<file path="src/rtl/seg_scan_ctrl.sv">
// Time-multiplexed seven-segment scan controller sharing one hex decoder across all digits.
// Optional leading-zero blanking is enabled by defining SEG_SCAN_LEADING_ZERO_BLANK_EN.

module seg_scan_ctrl #(
    parameter int unsigned NUM_DIGITS = 4,
    parameter int unsigned PRESCALE   = 1000,
    parameter int unsigned BLANK_CYC  = 4,
    localparam int unsigned AW        = $clog2(NUM_DIGITS)
) (
    input  logic                  clk,
    input  logic                  rst,
    input  logic                  enable,
    input  logic                  load,
    input  logic [AW-1:0]         load_addr,
    input  logic [3:0]            load_data,
    input  logic [NUM_DIGITS-1:0] dp_mask,
    output logic [3:0]            dec_din,
    input  logic [7:0]            dec_seg,
    output logic [7:0]            seg,
    output logic [NUM_DIGITS-1:0] an,
    output logic                  frame_done
);

    localparam int unsigned CW        = $clog2(PRESCALE);
    localparam int unsigned DRIVE_CYC = PRESCALE - BLANK_CYC;

    localparam logic [1:0] StIdle  = 2'd0;
    localparam logic [1:0] StBlank = 2'd1;
    localparam logic [1:0] StDrive = 2'd2;

    logic [1:0]            state_q, state_d;
    logic [AW-1:0]         idx_q, idx_d, idx_nxt;
    logic [CW-1:0]         cnt_q, cnt_d;
    logic [3:0]            dec_din_q, dec_din_d;
    logic [7:0]            seg_q, seg_d;
    logic [NUM_DIGITS-1:0] an_q, an_d;
    logic                  frame_done_q, frame_done_d;
    logic [3:0]            digit_q [NUM_DIGITS];
    logic [6:0]            seg_body;

    // The decoder's dp output is not used; dp comes from dp_mask.
    logic unused_dec_dp;
    assign unused_dec_dp = dec_seg[7];

    always_ff @(posedge clk) begin
        if (!rst) begin
            for (int i = 0; i < int'(NUM_DIGITS); i++) digit_q[i] <= 4'h0;
        end else if (load && (32'(load_addr) < NUM_DIGITS)) begin
            digit_q[load_addr] <= load_data;
        end
    end

`ifdef SEG_SCAN_LEADING_ZERO_BLANK_EN
    // upper_zero[i] is set when digit i and every higher digit hold zero.
    logic [NUM_DIGITS-1:0] upper_zero;
    always_comb begin
        logic run;
        upper_zero = '0;
        run = 1'b1;
        for (int i = int'(NUM_DIGITS) - 1; i >= 0; i--) begin
            run = run & (digit_q[i] == 4'h0);
            upper_zero[i] = run;
        end
    end
    assign seg_body = ((idx_q != '0) && upper_zero[idx_q]) ? 7'h00 : dec_seg[6:0];
`else
    assign seg_body = dec_seg[6:0];
`endif

    assign idx_nxt = (idx_q == AW'(NUM_DIGITS - 1)) ? '0 : idx_q + AW'(1);

    always_comb begin
        state_d      = state_q;
        idx_d        = idx_q;
        cnt_d        = cnt_q;
        dec_din_d    = dec_din_q;
        seg_d        = seg_q;
        an_d         = an_q;
        frame_done_d = 1'b0;
        if (!enable) begin
            state_d = StIdle;
            idx_d   = '0;
            cnt_d   = '0;
            seg_d   = '0;
            an_d    = '0;
        end else begin
            unique case (state_q)
                StIdle: begin
                    state_d   = StBlank;
                    idx_d     = '0;
                    cnt_d     = '0;
                    dec_din_d = digit_q[0];
                    seg_d     = '0;
                    an_d      = '0;
                end
                StBlank: begin
                    if (cnt_q == CW'(BLANK_CYC - 1)) begin
                        state_d = StDrive;
                        cnt_d   = '0;
                        an_d    = NUM_DIGITS'(1) << idx_q;
                        seg_d   = {dp_mask[idx_q], seg_body};
                    end else begin
                        cnt_d = cnt_q + CW'(1);
                    end
                end
                StDrive: begin
                    if (cnt_q == CW'(DRIVE_CYC - 1)) begin
                        state_d      = StBlank;
                        cnt_d        = '0;
                        idx_d        = idx_nxt;
                        dec_din_d    = digit_q[idx_nxt];
                        an_d         = '0;
                        seg_d        = '0;
                        frame_done_d = (idx_q == AW'(NUM_DIGITS - 1));
                    end else begin
                        cnt_d = cnt_q + CW'(1);
                    end
                end
                default: begin
                    state_d = StIdle;
                    idx_d   = '0;
                    cnt_d   = '0;
                    seg_d   = '0;
                    an_d    = '0;
                end
            endcase
        end
    end

    always_ff @(posedge clk) begin
        if (!rst) begin
            state_q      <= StIdle;
            idx_q        <= '0;
            cnt_q        <= '0;
            dec_din_q    <= 4'h0;
            seg_q        <= 8'h00;
            an_q         <= '0;
            frame_done_q <= 1'b0;
        end else begin
            state_q      <= state_d;
            idx_q        <= idx_d;
            cnt_q        <= cnt_d;
            dec_din_q    <= dec_din_d;
            seg_q        <= seg_d;
            an_q         <= an_d;
            frame_done_q <= frame_done_d;
        end
    end

    assign dec_din    = dec_din_q;
    assign seg        = seg_q;
    assign an         = an_q;
    assign frame_done = frame_done_q;

endmodule

</file>
<file path="config.mk">
export PLATFORM = ihp-sg13g2
export DESIGN_NAME = seg_scan_ctrl
export DESIGN_NICKNAME = d
export VERILOG_FILES = /design/src/rtl/seg_scan_ctrl.sv
export SDC_FILE = /design/constraint.sdc
export NUM_CORES = 1
export LEC_CHECK = 0
export BUFFER_PORTS_ARGS = -buffer_cell sg13g2_buf_2
export CAP_MARGIN = 20
export CORE_MARGIN = 20
export CORE_UTILIZATION = 55
export DETAILED_ROUTE_END_ITERATION = 16
export GPL_ROUTABILITY_DRIVEN = 0
export PLACE_DENSITY_LB_ADDON = 0.3
export REMOVE_ABC_BUFFERS = 1
export SLEW_MARGIN = 15
export SYNTH_ARGS = -nofsm -noshare
export SYNTH_HDL_FRONTEND = slang
export SYNTH_SLANG_ARGS = --single-unit
</file>
<file path="constraint.sdc">
create_clock -name clk -period 3.5 [get_ports clk]
set_clock_uncertainty 0.1 [all_clocks]
set_input_delay 0.35 -clock clk [delete_from_list [all_inputs] [get_ports clk]]
set_output_delay 0.35 -clock clk [all_outputs]
set_load 0.005 [all_outputs]
</file>
==> results.tsv <==
metric	value	unit
status	complete, no violations	
fmax	0.623	GHz
CTS tree	done	
share of cells above drive strength 1	0.153	
Max Cap Violations	0	
Synthesis Warnings	1	
Max IR drop VDD	1.95	mV
routed len/inst	20.5	µm
FF+latch count, synth	47	
clk slew on worst S/H paths	50	ps
RR Startpoint	cnt_q[2]$_SDFF_PN0_	
pins over their fanout limit	0	
critical path arrival	1620	ps
R2R depth	6	
Mapped Cells	226	
# fillers	354	
reg2reg end	seg[4]$_SDFFE_PN0P_	
Req. time, crit path	3510	ps
vias	1646	
first-pass GRT wire length	10.5	mm
largest net degree at the start of global routing	9	
leading post-synthesis cells by cell area	dfrbpq_1 (53%), mux2_1 (15%), and2_1 (8.4%)	
DRT antenna net count	0	
R2R setup slack	1890	ps
CP Capture Type	register	
Routed Metal3 length	2.71	mm
Placement Cell Area	5000	µm²
initial antenna violation count	0	
Synth Cell Area	4340	µm²
Hold Buf Count CTS	0	
post-synth cell types	30	
cell taking the most area after synthesis	dfrbpq_1	
nets@finish	343	
die height	129	µm
Metal2 WL	3.78	mm
Setup Viol. Count Final	0	
Pwr per Cell Area	195	nW/µm²
root buf cell	buf_4	
vias in the first global route	1760	
Crit Path Max Fanout	8	
most numerous cell in the Yosys netlist	dfrbpq_1	
Top Ports	39	
CP Launch Point	cnt_q[2]$_SDFF_PN0_	
DR iter-0 viols	47	
RSZ-0062 raised after global routing	no	
core area	7340	µm²
Residual DRC	0	
setup TNS	0	ps
Well-Tap Cells	0	
leakage dissipation	162	nW
worst-skew pair later-pin latency	230	ps
design area	5140	µm²
Post-synth top cells	dfrbpq_1 (47), and2_1 (40), mux2_1 (36), nand2_1 (14), nor2_1 (12)	
Min-Delay Path Class	primary input to register	
Row Count	22	
Seq/Total Area, Yosys	0.531	
Antenna diodes	0	
critical path capture point	seg[4]$_SDFFE_PN0P_	
fin crit share	0.459	
Horiz. Die Dim	129	µm
clock tree buffer depth	2	
post_cts resized	0	
largest stage delay on the critical path	280	ps
Initial Util	0.591	
DP Wirelength	5.29	mm
WL final	6.58	mm
number of iterations in the first detailed-routing pass	4	
mean area per synthesized cell	19.2	µm²
Num CTS Buffers	9	
crit path kind	register to register	
die area	16600	µm²
final max-slew violation count	0	
final hold violations	0	
Metal4 Wirelength	81	µm
PortBufs	37	
ys flop type	dfrbpq_1	
all-layer global routing usage	0.0578	
Sink Count	47	
Slew @ Worst Pin	388	ps
area grow syn2layout	18.4	%
CP max-delay cell	or4_1	
crit path cell chain	or3_1 > or4_1 > and2_2 > a21oi_2 > buf_1 > mux2_1	
Yosys top cell area share	0.531	
# H-tree levels	3	
fin crit period	1610	ps
vias per inst	5.14	
crit start category	register	
Post-CTS Setup Repair Bufs	0	
Rel. slew slack	0.845	
Congestion Overflow GR	0	
## where the power goes
part	internal, mW	switching, mW
clock network	0.0953	0.110
registers	0.738	0.00379
logic	0.0286	0.0260
## through the flow
step / utilization / hold slack (ps) / setup WS [ps] / cells / power (mW)
after floorplan: - / 181 / 2130 / 263 / 0.784
after global placement: 0.681 / 204 / 1910 / 310 / 0.805
after detailed placement: 0.681 / 210 / 1900 / 310 / 0.806
after CTS: 0.699 / 207 / 1880 / 320 / 1.01
after global routing: 0.699 / 197 / 1780 / 320 / 1.03
final: 0.699 / 213 / 1890 / 320 / 1.00
## cell type report
| class | count | area, µm² | area share |
|---|---|---|---|
| sequential | 47 | 2300 | 0.448 |
| multi-input combinational | 165 | 1930 | 0.375 |
| timing repair buffer | 47 | 408 | 0.0795 |
| tie | 47 | 341 | 0.0664 |
| clock buffer | 9 | 131 | 0.0254 |
| inverter | 4 | 21.8 | 0.00424 |
| clock inverter | 1 | 5.44 | 0.00106 |
## worst min path at each step
| stage | startpoint | to | depth (start not counted) |
|---|---|---|---|
| after global placement | cnt_q[0]$_SDFF_PN0_ | cnt_q[0]$_SDFF_PN0_ | 1 |
| after global routing | rst | digit_q[1][3]$_SDFFCE_PN0P_ | 2 |
| after floorplan | cnt_q[0]$_SDFF_PN0_ | cnt_q[0]$_SDFF_PN0_ | 1 |
| after CTS | rst | digit_q[3][3]$_DFFE_PP_ | 2 |
| after detailed placement | cnt_q[0]$_SDFF_PN0_ | cnt_q[0]$_SDFF_PN0_ | 1 |
| final | rst | digit_q[3][3]$_DFFE_PP_ | 2 |
## per-layer routing
layer | part of all wire | vias up | GRT usage
Metal1 | - | 942 | -
Metal2 | 0.58 | 689 | 0.151
Metal3 | 0.41 | 15 | 0.0877
Metal4 | 0.012 | 0 | 0
Metal5 | 0 | - | 0
## logic make-up after synthesis
kind of cell,synth area share
xor+xnor,0.0301
buf+inv,0.0238
mux,0.159
other cells,0.00167
simple gates,0.225
compound gates,0.0301
flops,0.531
## placed cells by master (no fill, tap or decap), types with 6 or more instances in the layout
cell type   n
and2_1     40
tiehi      47
nor2_1     12
dfrbpq_1   47
or2_1       6
nor2b_1     6
buf_1      10
mux2_1     36
buf_2      37
buf_4       9
nand2_1    14
nand3_1     6
## critical path: cells and delay by family, from the launching register on
family,cells,cell delay [ps]
compound gates,1,140
simple gates,3,580
buf+inv,1,240
flops,1,210
mux,1,220
## flip-flops by register name, summed over array words and instances (netlist names)
signal,cells
cnt_q,10
state_q,2
digit_q,16
frame_done,1
seg,8
an,4
dec_din,4
idx_q,2
Note: power is estimated with default switching activity, not from simulation.
